File: config.mk
export PLATFORM = asap7
export DESIGN_NAME = fft_io_controller
export DESIGN_NICKNAME = d
export VERILOG_FILES = /design/src/rtl/fft_io_controller.sv
export SDC_FILE = /design/constraint.sdc
export NUM_CORES = 1
export LEC_CHECK = 0
export BUFFER_PORTS_ARGS = -buffer_cell BUFx2_ASAP7_75t_R
export CAP_MARGIN = 0
export CORE_MARGIN = 1
export CORE_UTILIZATION = 40
export CORNER = TC
export DETAILED_ROUTE_END_ITERATION = 10
export PLACE_DENSITY = 0.73
export SYNTH_ARGS = -nofsm -noshare
export SYNTH_HDL_FRONTEND = slang
export SYNTH_SLANG_ARGS = --single-unit
File: constraint.sdc
# times in ps, capacitances in fF
create_clock -name clk -period 327 [get_ports clk]
set_clock_uncertainty 10 [all_clocks]
set_input_delay 16.35 -clock clk [delete_from_list [all_inputs] [get_ports clk]]
set_output_delay 16.35 -clock clk [all_outputs]
set_load 1 [all_outputs]
File: src/rtl/fft_io_controller.sv
// fft_io_controller: I/O-side master of the FFT sample RAM.
// Loads one frame of N complex samples from the input stream into RAM two per
// cycle, pulses fft_start, waits for fft_done, then reads the results back in
// natural order and streams them out with out_last on the final sample.
// Optional build macro: BITREV_LOAD_EN -- LOAD write addresses are bit-reversed
// over address_width bits so the FFT core sees in-place DIT input order.
module fft_io_controller #(
  parameter int N             = 32,
  parameter int word_size     = 16,
  parameter int address_width = $clog2(N)
) (
  input  logic                       clk,
  input  logic                       reset,
  input  logic                       in_valid,
  output logic                       in_ready,
  input  logic [2*word_size-1:0]     in_sample,
  output logic                       out_valid,
  input  logic                       out_ready,
  output logic [2*word_size-1:0]     out_sample,
  output logic                       out_last,
  output logic                       fft_start,
  input  logic                       fft_done,
  output logic                       io_wr_en,
  output logic [address_width-1:0]   io_wr_address1,
  output logic [address_width-1:0]   io_wr_address2,
  output logic [2*word_size-1:0]     io_wr_sample1,
  output logic [2*word_size-1:0]     io_wr_sample2,
  output logic [address_width-1:0]   io_rd_address1,
  output logic [address_width-1:0]   io_rd_address2,
  input  logic [2*word_size-1:0]     io_rd_sample1,
  input  logic [2*word_size-1:0]     io_rd_sample2,
  output logic                       busy
);

  localparam int SW = 2 * word_size;
  localparam logic [address_width-1:0] LAST_SAMPLE = address_width'(N - 1);
  localparam logic [address_width-1:0] LAST_PAIR   = address_width'(N / 2 - 1);

  typedef enum logic [1:0] {
    LOAD    = 2'd0,
    COMPUTE = 2'd1,
    UNLOAD  = 2'd2
  } state_t;

  state_t state_reg, state_next;

  logic [address_width-1:0] sample_count_reg;
  logic [SW-1:0]            pair_hold_reg;
  logic [address_width-1:0] pair_count_reg;
  logic                     phase_reg;      // 0: presenting even sample, 1: odd sample
  logic                     rd_issue_reg;   // read addresses on the bus this cycle
  logic                     rd_data_reg;    // read data on the bus this cycle
  logic [SW-1:0]            second_reg;     // odd sample of the pair awaiting its turn

  logic in_fire;
  logic out_fire;
  logic load_done;
  logic unload_done;

  assign in_ready    = (state_reg == LOAD);
  assign in_fire     = in_valid & in_ready;
  assign out_fire    = out_valid & out_ready;
  assign load_done   = in_fire && (sample_count_reg == LAST_SAMPLE);
  assign unload_done = out_fire && phase_reg && (pair_count_reg == LAST_PAIR);

  // Natural-order addresses of the pair completed by the current odd sample
  logic [address_width-1:0] nat_even;
  logic [address_width-1:0] nat_odd;
  logic [address_width-1:0] load_addr_even;
  logic [address_width-1:0] load_addr_odd;

  assign nat_even = {sample_count_reg[address_width-1:1], 1'b0};
  assign nat_odd  = {sample_count_reg[address_width-1:1], 1'b1};

`ifdef BITREV_LOAD_EN
  // Mirror the address bits so the frame lands in bit-reversed order
  for (genvar gi = 0; gi < address_width; gi++) begin : g_bitrev
    assign load_addr_even[gi] = nat_even[address_width-1-gi];
    assign load_addr_odd[gi]  = nat_odd[address_width-1-gi];
  end
`else
  assign load_addr_even = nat_even;
  assign load_addr_odd  = nat_odd;
`endif

  // Read address of the pair following the one currently being emitted
  logic [address_width-1:0] pair_plus1;
  assign pair_plus1 = pair_count_reg + address_width'(1);

  // State register
  always_ff @(posedge clk or negedge reset) begin
    if (!reset) begin
      state_reg <= LOAD;
    end else begin
      state_reg <= state_next;
    end
  end

  // Next-state: terminal counts and fft_done move the frame through its phases
  always_comb begin
    state_next = state_reg;
    case (state_reg)
      LOAD:    if (load_done)   state_next = COMPUTE;
      COMPUTE: if (fft_done)    state_next = UNLOAD;
      UNLOAD:  if (unload_done) state_next = LOAD;
      default: state_next = LOAD;
    endcase
  end

  // LOAD datapath: hold even sample, write the pair when its odd partner arrives
  always_ff @(posedge clk or negedge reset) begin
    if (!reset) begin
      sample_count_reg <= '0;
      pair_hold_reg    <= '0;
      io_wr_en         <= 1'b0;
      io_wr_address1   <= '0;
      io_wr_address2   <= '0;
      io_wr_sample1    <= '0;
      io_wr_sample2    <= '0;
    end else begin
      io_wr_en <= 1'b0;
      if (in_fire) begin
        if (!sample_count_reg[0]) begin
          pair_hold_reg <= in_sample;
        end else begin
          io_wr_en       <= 1'b1;
          io_wr_address1 <= load_addr_even;
          io_wr_address2 <= load_addr_odd;
          io_wr_sample1  <= pair_hold_reg;
          io_wr_sample2  <= in_sample;
        end
        sample_count_reg <= load_done ? '0 : sample_count_reg + address_width'(1);
      end
    end
  end

  // COMPUTE handshake: start once the final pair write has reached RAM
  always_ff @(posedge clk or negedge reset) begin
    if (!reset) begin
      fft_start <= 1'b0;
      busy      <= 1'b0;
    end else begin
      // The only write that can occur in COMPUTE is the final pair of the frame
      fft_start <= (state_reg == COMPUTE) && io_wr_en;
      busy      <= (state_next == COMPUTE);
    end
  end

  // UNLOAD datapath: one pair read at a time, emitted even sample first
  always_ff @(posedge clk or negedge reset) begin
    if (!reset) begin
      pair_count_reg <= '0;
      phase_reg      <= 1'b0;
      rd_issue_reg   <= 1'b0;
      rd_data_reg    <= 1'b0;
      io_rd_address1 <= '0;
      io_rd_address2 <= '0;
      second_reg     <= '0;
      out_valid      <= 1'b0;
      out_sample     <= '0;
      out_last       <= 1'b0;
    end else begin
      rd_issue_reg <= 1'b0;
      rd_data_reg  <= rd_issue_reg;

      if ((state_reg == COMPUTE) && fft_done) begin
        pair_count_reg <= '0;
        io_rd_address1 <= address_width'(0);
        io_rd_address2 <= address_width'(1);
        rd_issue_reg   <= 1'b1;
      end

      // Pair arrives from RAM: even sample goes straight to the output
      if (rd_data_reg) begin
        out_sample <= io_rd_sample1;
        second_reg <= io_rd_sample2;
        out_valid  <= 1'b1;
        out_last   <= 1'b0;
        phase_reg  <= 1'b0;
      end

      if (out_fire) begin
        if (!phase_reg) begin
          out_sample <= second_reg;
          out_last   <= (pair_count_reg == LAST_PAIR);
          phase_reg  <= 1'b1;
        end else begin
          out_valid <= 1'b0;
          out_last  <= 1'b0;
          phase_reg <= 1'b0;
          if (pair_count_reg == LAST_PAIR) begin
            pair_count_reg <= '0;
          end else begin
            // Buffer is now empty, so the next pair can be fetched
            pair_count_reg <= pair_plus1;
            io_rd_address1 <= {pair_plus1[address_width-2:0], 1'b0};
            io_rd_address2 <= {pair_plus1[address_width-2:0], 1'b1};
            rd_issue_reg   <= 1'b1;
          end
        end
      end
    end
  end

endmodule

==> results.json, run 1 <==
{
  "postLayoutCoreUtil_pct": 59.68,
  "cp.arrival_ps": 345,
  "drt-m2-wl_um": 1035,
  "comb_power_share_pct": 45.5,
  "switchingPower_uw": 1266,
  "synth-simple-area-share_pct": 13.61,
  "cp_slowest_cell": "DFFASRHQNx1",
  "synth_area_um2": 125.8,
  "cp_top_family": "simple AND/OR/NAND/NOR gates",
  "syn_avg_cell_area_um2": 0.1576,
  "reg2reg_from": "pair_count_reg[1]",
  "p_int_uw": 2314,
  "synthCells": 798,
  "clockPowerShare_pct": 15.1,
  "cts-resized-gates": 0,
  "synth-compound-area-share_pct": 18.39,
  "grt_remaining_overflow": 0,
  "synth_seq_area_share_pct": 58.48,
  "h-tree-depth": 4,
  "clk_latency_ps": 86,
  "clkSinkCount": 194,
  "period_minus_slack_ps": 288.8,
  "hold_start": "io_rd_sample2[15]",
  "rsz0062_at_grt": "no",
  "startpoint_type": "flop",
  "cp.required_ps": 383,
  "vias": 10430,
  "drc_errors": 0,
  "slew_headroom_pct": 36.24,
  "dpl-instance-area_um2": 152.0,
  "power_frac_seq_pct": 39.3,
  "die_area_um2": 389.3,
  "power_density_nw_per_um2": 19360,
  "stdcell_count": 1718,
  "top_layer_used": "M6",
  "die_height_um": 19.73,
  "syn2layout_area_growth_pct": 47.08,
  "cts_tree": "built",
  "ys_types": 31,
  "cts_buffer_depth": 2,
  "hold_viol_final": 0,
  "drv_cap": 0,
  "cp-startpoint": "pair_count_reg[1]",
  "ant_nets": 0,
  "synth_comb_area_leader": "compound AO/OA/AOI/OAI gates",
  "fp.dieW_um": 19.73,
  "dr_wl_m3_um": 1529,
  "worst_pin_slew_ps": 204.0,
  "viasPerCell": 6.070,
  "cp_slowest_stage_delay_ps": 79,
  "hold_path_class": "in2reg",
  "grt_pass1_vias": 9291,
  "drv_slew": 0,
  "coreArea_um2": 309.9,
  "switching_share_pct": 35.36,
  "final_area_um2": 185.0,
  "first_iter_violations": 279,
  "dp.cells": 1314,
  "yosys.area_share.xor_xnor_pct": 0.8928,
  "root_buffer": "BUFx4",
  "tritoncts.num_buffers": 17,
  "cts.clk_slew.worst_paths_ps": 20,
  "nNetsFinal": 1676,
  "hpwlAfterDp_um": 1899,
  "synthAdderAreaFrac_pct": 0,
  "first_pass_iters": 4,
  "grt_pass1_wl_um": 4542,
  "p_leak_uw": 0.1301,
  "diodes": 0,
  "crit_chain": "NOR3x1 > NAND3x1 > AO21x1 > OR2x2",
  "routedWlPerCell_um": 1.788,
  "place.port_buffers": 221,
  "rows": 65,
  "post-route-period-util_pct": 88.33,
  "finalWirelength_um": 3071,
  "gp_congestion": 0.5463,
  "crit_type": "reg2reg",
  "critPathCaptureType": "flop",
  "start_util_pct": 40.58,
  "yosys_warnings": 1,
  "crit_fanout": 9,
  "critPathBufInv": 0,
  "drive_above_1_share_pct": 46.91,
  "ios": 223,
  "fin_setup_tns_ps": 0,
  "setup_viol": 0,
  "dr_wl_m4_um": 416,
  "status": "complete, no violations",
  "grt_usage_pct": 8.972,
  "grt_max_degree": 56,
  "ir_worst_vdd_mv": 6.625,
  "ys_ff_latch": 194,
  "fmax_mhz": 3462
}
==> path summary, 6_finish.rpt <==
kind / to / slack [ps] / depth (start not counted)
setup / recovery: io_rd_address2[0] / 38 / 4
hold / removal: second_reg[15] / 4 / 7
setup reg to reg: io_rd_address2[0] / 38 / 4
hold reg to reg: rd_data_reg / 36 / 1
max in group asynchronous: pair_count_reg[3] / 234 / 5
min in group asynchronous: io_wr_sample2[6] / 14 / 5
==> cells by family after synthesis <==
family | count (synthesis)
AOI/OAI and AO/OA | 222
and+or+nand+nor | 192
other | 2
xor gates and xnor gates | 7
buffers and inverters | 181
DFF | 194
==> power by group through the flow <==
stage          logic [µW]  registers (µW)  clock network (µW)
3_3_place_gp         1360            1420                   0
4_1_cts              1580            1410                 547
2_1_floorplan        1050            1400                   0
6_report             1630            1410                 542
5_1_grt              1710            1430                 568
3_5_place_dp         1370            1420                   0
==> worst min-delay path, stage by stage <==
cell and delay [ps]:
BUFx2 15, BUFx2 17, BUFx2 17, NAND2x1 8, BUFx2 17, OAI21x1 6
BUFx2 17
==> final cells by class <==
class | instances | area [µm²]
clock inverters | 14 | 2.304
well taps | 130 | 3.791
clock buffers | 18 | 3.572
repair buffers | 617 | 46.13
tie cells | 195 | 8.529
inverters | 129 | 5.730
fillers | 1393 | 124.9
flip-flops and latches | 194 | 73.54
multi-input cells | 421 | 41.36
==> per-stage QoR <==
stage               power [µW]  hold WS [ps]  setup WS [ps]
global route              3708        0.2771          25.97
global placement          2779         25.03          49.43
detailed placement        2798         24.00          45.57
floorplan                 2442        -14.81          69.76
CTS                       3529        -44.23          37.73
finish                    3580         3.722          38.15
==> cells in the mapped netlist <==
cell type | count | area share (%)
AND2x2 | 5 | 0.35
AND2x4 | 1 | 0.12
AND3x1 | 38 | 2.6
AO21x1 | 77 | 5.4
AO22x1 | 1 | 0.10
AO33x2 | 1 | 0.12
AOI21x1 | 31 | 2.9
BUFx12f | 4 | 0.83
BUFx2 | 36 | 2.1
BUFx3 | 6 | 0.42
BUFx6f | 6 | 0.70
DFFASRHQNx1 | 194 | 58
INVx1 | 127 | 4.4
INVx2 | 1 | 0.046
INVx3 | 1 | 0.058
NAND2x1 | 98 | 6.8
NAND2x2 | 1 | 0.12
NAND3x1 | 1 | 0.13
NOR2x1 | 33 | 2.3
NOR3x1 | 1 | 0.13
OA211x2 | 33 | 3.1
OA21x2 | 39 | 3.2
OAI21x1 | 40 | 3.7
OR2x2 | 6 | 0.42
OR3x1 | 5 | 0.35
OR4x1 | 2 | 0.16
OR5x1 | 1 | 0.093
TIEHIx1 | 1 | 0.035
TIELOx1 | 1 | 0.035
XNOR2x2 | 3 | 0.38
XOR2x2 | 4 | 0.51
==> routing by layer <==
metal	track usage [%]	vias up
M6	0	0
M3	17.99	824
M7	0	-
M2	20.68	5604
M1	-	3892
M5	2.105	2
M4	3.255	107
==> repair_timing <==
item,in CTS,in global routing
setup buffers,0,0
endpoints found under the hold margin,312,53
hold buffers,272,100
==> layout by cell type (no fill, tap or decap), types with 18 or more instances in the layout <==
cell         count
DFFASRHQNx1    194
AND3x1          38
NAND2x1         98
AOI21x1         31
BUFx2          592
OA211x2         33
BUFx10          18
OA21x2          39
TIEHIx1        194
INVx1          126
OAI21x1         40
NOR2x1          33
AO21x1          77
Note: power is estimated with default switching activity, not from simulation.
==> run 2: changes to the inputs <==
--- a/config.mk
+++ b/config.mk
@@ -7,11 +7,12 @@
 export LEC_CHECK = 0
 export BUFFER_PORTS_ARGS = -buffer_cell BUFx2_ASAP7_75t_R
 export CAP_MARGIN = 0
-export CORE_MARGIN = 1
-export CORE_UTILIZATION = 40
+export CELL_PAD_IN_SITES_DETAIL_PLACEMENT = 1
+export CELL_PAD_IN_SITES_GLOBAL_PLACEMENT = 2
+export CORE_UTILIZATION = 37
 export CORNER = TC
 export DETAILED_ROUTE_END_ITERATION = 10
-export PLACE_DENSITY = 0.73
+export PLACE_DENSITY = 0.92
 export SYNTH_ARGS = -nofsm -noshare
 export SYNTH_HDL_FRONTEND = slang
 export SYNTH_SLANG_ARGS = --single-unit
==> results.json, run 2 (same netlist as run 1, synthesis figures left out) <==
{
  "status": "complete, no violations",
  "dr_wl_m4_um": 387,
  "cpMostUsedCell": "BUFx2",
  "grt_remaining_overflow": 0,
  "cts_setup_buffers": 0,
  "hold_viol_final": 0,
  "nFillCells": 2424,
  "clk_latency_ps": 89,
  "setup_viol": 0,
  "reg2reg_from": "rd_data_reg",
  "clkSinkCount": 194,
  "worst_pin_slew_ps": 190.2,
  "die_height_um": 20.44,
  "startpoint_type": "flop",
  "fin_setup_tns_ps": 0,
  "critPathCaptureType": "flop",
  "drt-m2-wl_um": 1225,
  "grt_pass1_vias": 9705,
  "stdcell_count": 1744,
  "layout_commonest_cell": "BUFx2",
  "hpwlAfterDp_um": 2016,
  "crit_fanout": 26,
  "cts_buffer_depth": 2,
  "fp.dieW_um": 20.44,
  "die_area_um2": 417.6,
  "cp_slowest_stage_delay_ps": 73,
  "routedWlPerCell_um": 2.158,
  "coreArea_um2": 332.1,
  "root_buffer": "BUFx4",
  "cp-startpoint": "rd_data_reg",
  "diodes": 0,
  "reg2reg_slack_ps": 33,
  "dr_wl_m3_um": 2013,
  "tritoncts.num_buffers": 17,
  "dp.cells": 1317,
  "most-common-layout-cells": "614 x BUFx2, 194 x DFFASRHQNx1, 194 x TIEHIx1",
  "rsz0062_at_grt": "no",
  "hold_path_class": "in2reg",
  "rr_endpoint": "out_sample[10]",
  "cp.arrival_ps": 353,
  "first_iter_violations": 257,
  "crit_type": "reg2reg",
  "worstRegToRegCells": 7,
  "ctsHoldBuffers": 271,
  "drv_slew": 0,
  "cp_slowest_cell": "DFFASRHQNx1",
  "syn2layout_area_growth_pct": 48.78,
  "cp.required_ps": 387,
  "nNetsFinal": 1698,
  "drive_above_1_share_pct": 47.64,
  "cts_tree": "built",
  "rows": 67,
  "first_pass_iters": 4,
  "ios": 223,
  "endpoint": "out_sample[10]",
  "grt_pass1_wl_um": 5079,
  "p_leak_uw": 0.1319,
  "ir_worst_vdd_mv": 5.763,
  "drc_errors": 0,
  "ant_nets": 0,
  "cts.clk_slew.worst_paths_ps": 20,
  "grt_max_degree": 75,
  "finalWirelength_um": 3763,
  "start_util_pct": 37.86,
  "top_layer_used": "M5",
  "place.port_buffers": 221,
  "drv_cap": 0,
  "post-route-period-util_pct": 89.83,
  "grt_usage_pct": 9.611,
  "crit_chain": "INVx4 > BUFx6f > NAND2x1 > BUFx2 > OA211x2 > AOI21x1 > BUFx2",
  "fmax_mhz": 3404,
  "viasPerCell": 6.179,
  "power_density_nw_per_um2": 19380,
  "gp_congestion": 0.5802,
  "slew_headroom_pct": 40.57,
  "h-tree-depth": 4,
  "vias": 10780,
  "period_minus_slack_ps": 293.8
}
[run 2: cell count changes in the layout (fill, tap and decap cells not counted), sizes merged]
cell     change
BUF         +22
CKINVDC      +1
INV          -1
[run 2: worst max-delay path, delay by kind of cell (launching register included)]
family / cells / cell delay, ps
compound gates: 2 / 52
buf+inv: 4 / 118
flops: 1 / 73
simple gates: 1 / 16
[run 2: metrics by stage]
step                      util [%]  worst slack (ps)  power [µW]  hold slack (ps)  instance area, µm²
after floorplan                  -             69.76        2442           -14.81               134.2
after global placement       45.80             51.40        2781            28.42               152.1
after detailed placement     45.80             45.26        2803            29.10               152.1
after CTS                    53.61             43.06        3535           -45.48               178.1
after global routing         56.33             26.16        3756           0.2400               187.1
final                        56.33             33.25        3626            2.409               187.1
[run 2: layer usage]
metal | GRT usage, % | vias up
M7 | 0 | -
M6 | 0 | 0
M5 | 2.618 | 0
M4 | 3.680 | 136
M3 | 20.23 | 718
M2 | 20.46 | 5986
M1 | - | 3936
[run 2: cell type report]
| class | instances | area, µm² | area share (%) |
|---|---|---|---|
| clock buffer | 18 | 3.572 | 1.909 |
| timing repair buffer | 639 | 47.94 | 25.62 |
| multi-input combinational | 421 | 41.36 | 22.11 |
| tap | 134 | 3.907 | 2.089 |
| inverter | 129 | 5.730 | 3.063 |
| sequential | 194 | 73.54 | 39.31 |
| clock inverter | 14 | 2.508 | 1.340 |
| tie | 195 | 8.529 | 4.559 |
[run 2: worst min path at each step]
stage                     slack [ps]  depth (start not counted)           endpoint         startpoint
after global routing             0.2                          6   io_wr_sample2[4]       in_sample[4]
after floorplan                  -15                          0          fft_start              reset
final                              2                          6  io_wr_sample2[26]      in_sample[26]
after global placement            28                          1  io_rd_address1[0]              reset
after detailed placement          29                          3     second_reg[23]  io_rd_sample2[23]
after CTS                        -45                          4     out_sample[17]  io_rd_sample1[17]
[run 2: power breakdown]
part           switching, µW  total, µW  internal [µW]  leakage [µW]
registers                226       1420           1190        0.0339
logic                    789       1670            877        0.0909
clock network            290        544            253       0.00714
total                   1310       3630           2320         0.132
==> run 3: changes to the inputs <==
--- a/config.mk
+++ b/config.mk
@@ -12,7 +12,7 @@
 export CORE_UTILIZATION = 37
 export CORNER = TC
 export DETAILED_ROUTE_END_ITERATION = 10
-export PLACE_DENSITY = 0.92
+export PLACE_DENSITY_LB_ADDON = 0.08
 export SYNTH_ARGS = -nofsm -noshare
 export SYNTH_HDL_FRONTEND = slang
 export SYNTH_SLANG_ARGS = --single-unit
==> results.json, run 3 (same netlist as run 1, synthesis figures left out) <==
{
  "nNetsFinal": 1702,
  "drv_slew": 0,
  "vias": 10320,
  "post-route-period-util_pct": 89.63,
  "grt_usage_pct": 9.043,
  "status": "complete, no violations",
  "slew_headroom_pct": 33.46,
  "fin_setup_tns_ps": 0,
  "startpoint_type": "flop",
  "dp.cells": 1320,
  "switchingPower_uw": 1245,
  "power_frac_seq_pct": 39.1,
  "drt-m2-wl_um": 1240,
  "first_pass_iters": 4,
  "first_iter_violations": 195,
  "most-common-layout-cells": "618 x BUFx2, 194 x DFFASRHQNx1, 194 x TIEHIx1",
  "worstRegToRegCells": 6,
  "tritoncts.num_buffers": 17,
  "root_buffer": "BUFx4",
  "drive_above_1_share_pct": 47.77,
  "routedWlPerCell_um": 1.857,
  "gp_congestion": 0.5447,
  "finalWirelength_um": 3246,
  "grt_pass1_vias": 9472,
  "ir_worst_vdd_mv": 4.617,
  "clkSinkCount": 194,
  "cts_setup_buffers": 0,
  "hold_viol_final": 0,
  "rr_endpoint": "io_wr_sample1[28]",
  "die_height_um": 20.44,
  "fp.dieW_um": 20.44,
  "h-tree-depth": 4,
  "reg2reg_slack_ps": 34,
  "syn2layout_area_growth_pct": 48.68,
  "rows": 67,
  "die_area_um2": 417.6,
  "crit_type": "reg2reg",
  "grt_remaining_overflow": 0,
  "power_density_nw_per_um2": 19200,
  "fin_total_pwr_uw": 3589,
  "comb_power_share_pct": 45.3,
  "start_util_pct": 37.86,
  "worst_pin_slew_ps": 212.9,
  "dr_wl_m3_um": 1555,
  "setup_viol": 0,
  "ios": 223,
  "cts_tree": "built",
  "drv_cap": 0,
  "ant_nets": 0,
  "clk_latency_ps": 88,
  "hold_path_class": "in2reg",
  "stdcell_count": 1748,
  "cp-startpoint": "state_reg[1]",
  "period_minus_slack_ps": 293.1,
  "endpoint": "io_wr_sample1[28]",
  "grt_pass1_wl_um": 4780,
  "viasPerCell": 5.905,
  "dr_wl_m4_um": 328,
  "layout_commonest_cell": "BUFx2",
  "clockPowerShare_pct": 15.6,
  "cts_buffer_depth": 2,
  "fmax_mhz": 3412,
  "crit_fanout": 39,
  "p_int_uw": 2344,
  "cp.arrival_ps": 350,
  "switching_share_pct": 34.69,
  "rsz0062_at_grt": "no",
  "cp.required_ps": 383,
  "place.port_buffers": 221,
  "drc_errors": 0,
  "critPathCaptureType": "flop",
  "cts.clk_slew.worst_paths_ps": 20,
  "grt_max_degree": 46,
  "p_leak_uw": 0.1324,
  "coreArea_um2": 332.1,
  "hpwlAfterDp_um": 2005,
  "reg2reg_from": "state_reg[1]",
  "diodes": 0
}
-- run 3: changes by cell type in the layout (fill, tap and decap cells not counted), sizes merged --
cell,before,now
INV,138,136
BUF,657,665
CKINVDC,5,3
-- run 3: power groups by stage --
stage	clock network [µW]	registers (µW)	logic (µW)
after CTS	567	1400	1580
after global routing	587	1430	1720
final	559	1400	1630
after global placement	0	1420	1370
after floorplan	0	1400	1050
after detailed placement	0	1420	1380
-- run 3: through the flow --
step | util (%) | hold slack, ps | cell area (µm²) | worst slack [ps]
floorplan | - | -14.81 | 134.2 | 69.76
global placement | 45.84 | 17.50 | 152.3 | 56.22
detailed placement | 45.84 | 16.72 | 152.3 | 50.96
CTS | 53.55 | -46.49 | 177.9 | 37.28
global route | 56.29 | -0.9022 | 187.0 | 27.78
finish | 56.29 | 2.394 | 187.0 | 33.90
-- run 3: timing repair --
action / in CTS / in global routing
gates resized for setup: 0 / 0
setup endpoints to repair: 0 / 0
hold buffers: 271 / 125
endpoints found under the hold margin: 272 / 81
-- run 3: how the worst min path moves through the flow --
stage | startpoint | depth (start not counted) | endpoint
2_1_floorplan | reset | 0 | fft_start
3_3_place_gp | reset | 1 | pair_hold_reg[24]
3_5_place_dp | reset | 1 | io_wr_address2[0]
4_1_cts | io_rd_sample1[4] | 4 | out_sample[4]
5_1_grt | io_rd_sample2[12] | 7 | second_reg[12]
6_report | io_rd_sample2[19] | 7 | second_reg[19]
-- run 3: layout make-up --
type | instances | area (µm²)
fillers | 2487 | 145.2
inverters | 129 | 5.730
clock inverters | 10 | 1.720
clock buffers | 22 | 4.126
well taps | 134 | 3.907
tie cells | 195 | 8.529
flip-flops and latches | 194 | 73.54
multi-input cells | 421 | 41.36
repair buffers | 643 | 48.06
-- run 3: critical path, cell delays in order (launching register included) --
cell	delay, ps
DFFASRHQNx1	77
AND3x1	37
NAND2x2	27
INVx3	21
BUFx6f	34
NAND2x1	23
OA21x2	24
-- run 3: routing by layer --
layer  vias to the layer above  part of all wire [%]  global-route usage, %
M3                         579                    48                  17.68
M2                        5674                    38                  20.89
M4                         125                    10                  3.255
M6                           0                     0                      0
M1                        3944                     -                      -
M7                           -                     0                      0
M5                           0                   3.8                  2.746
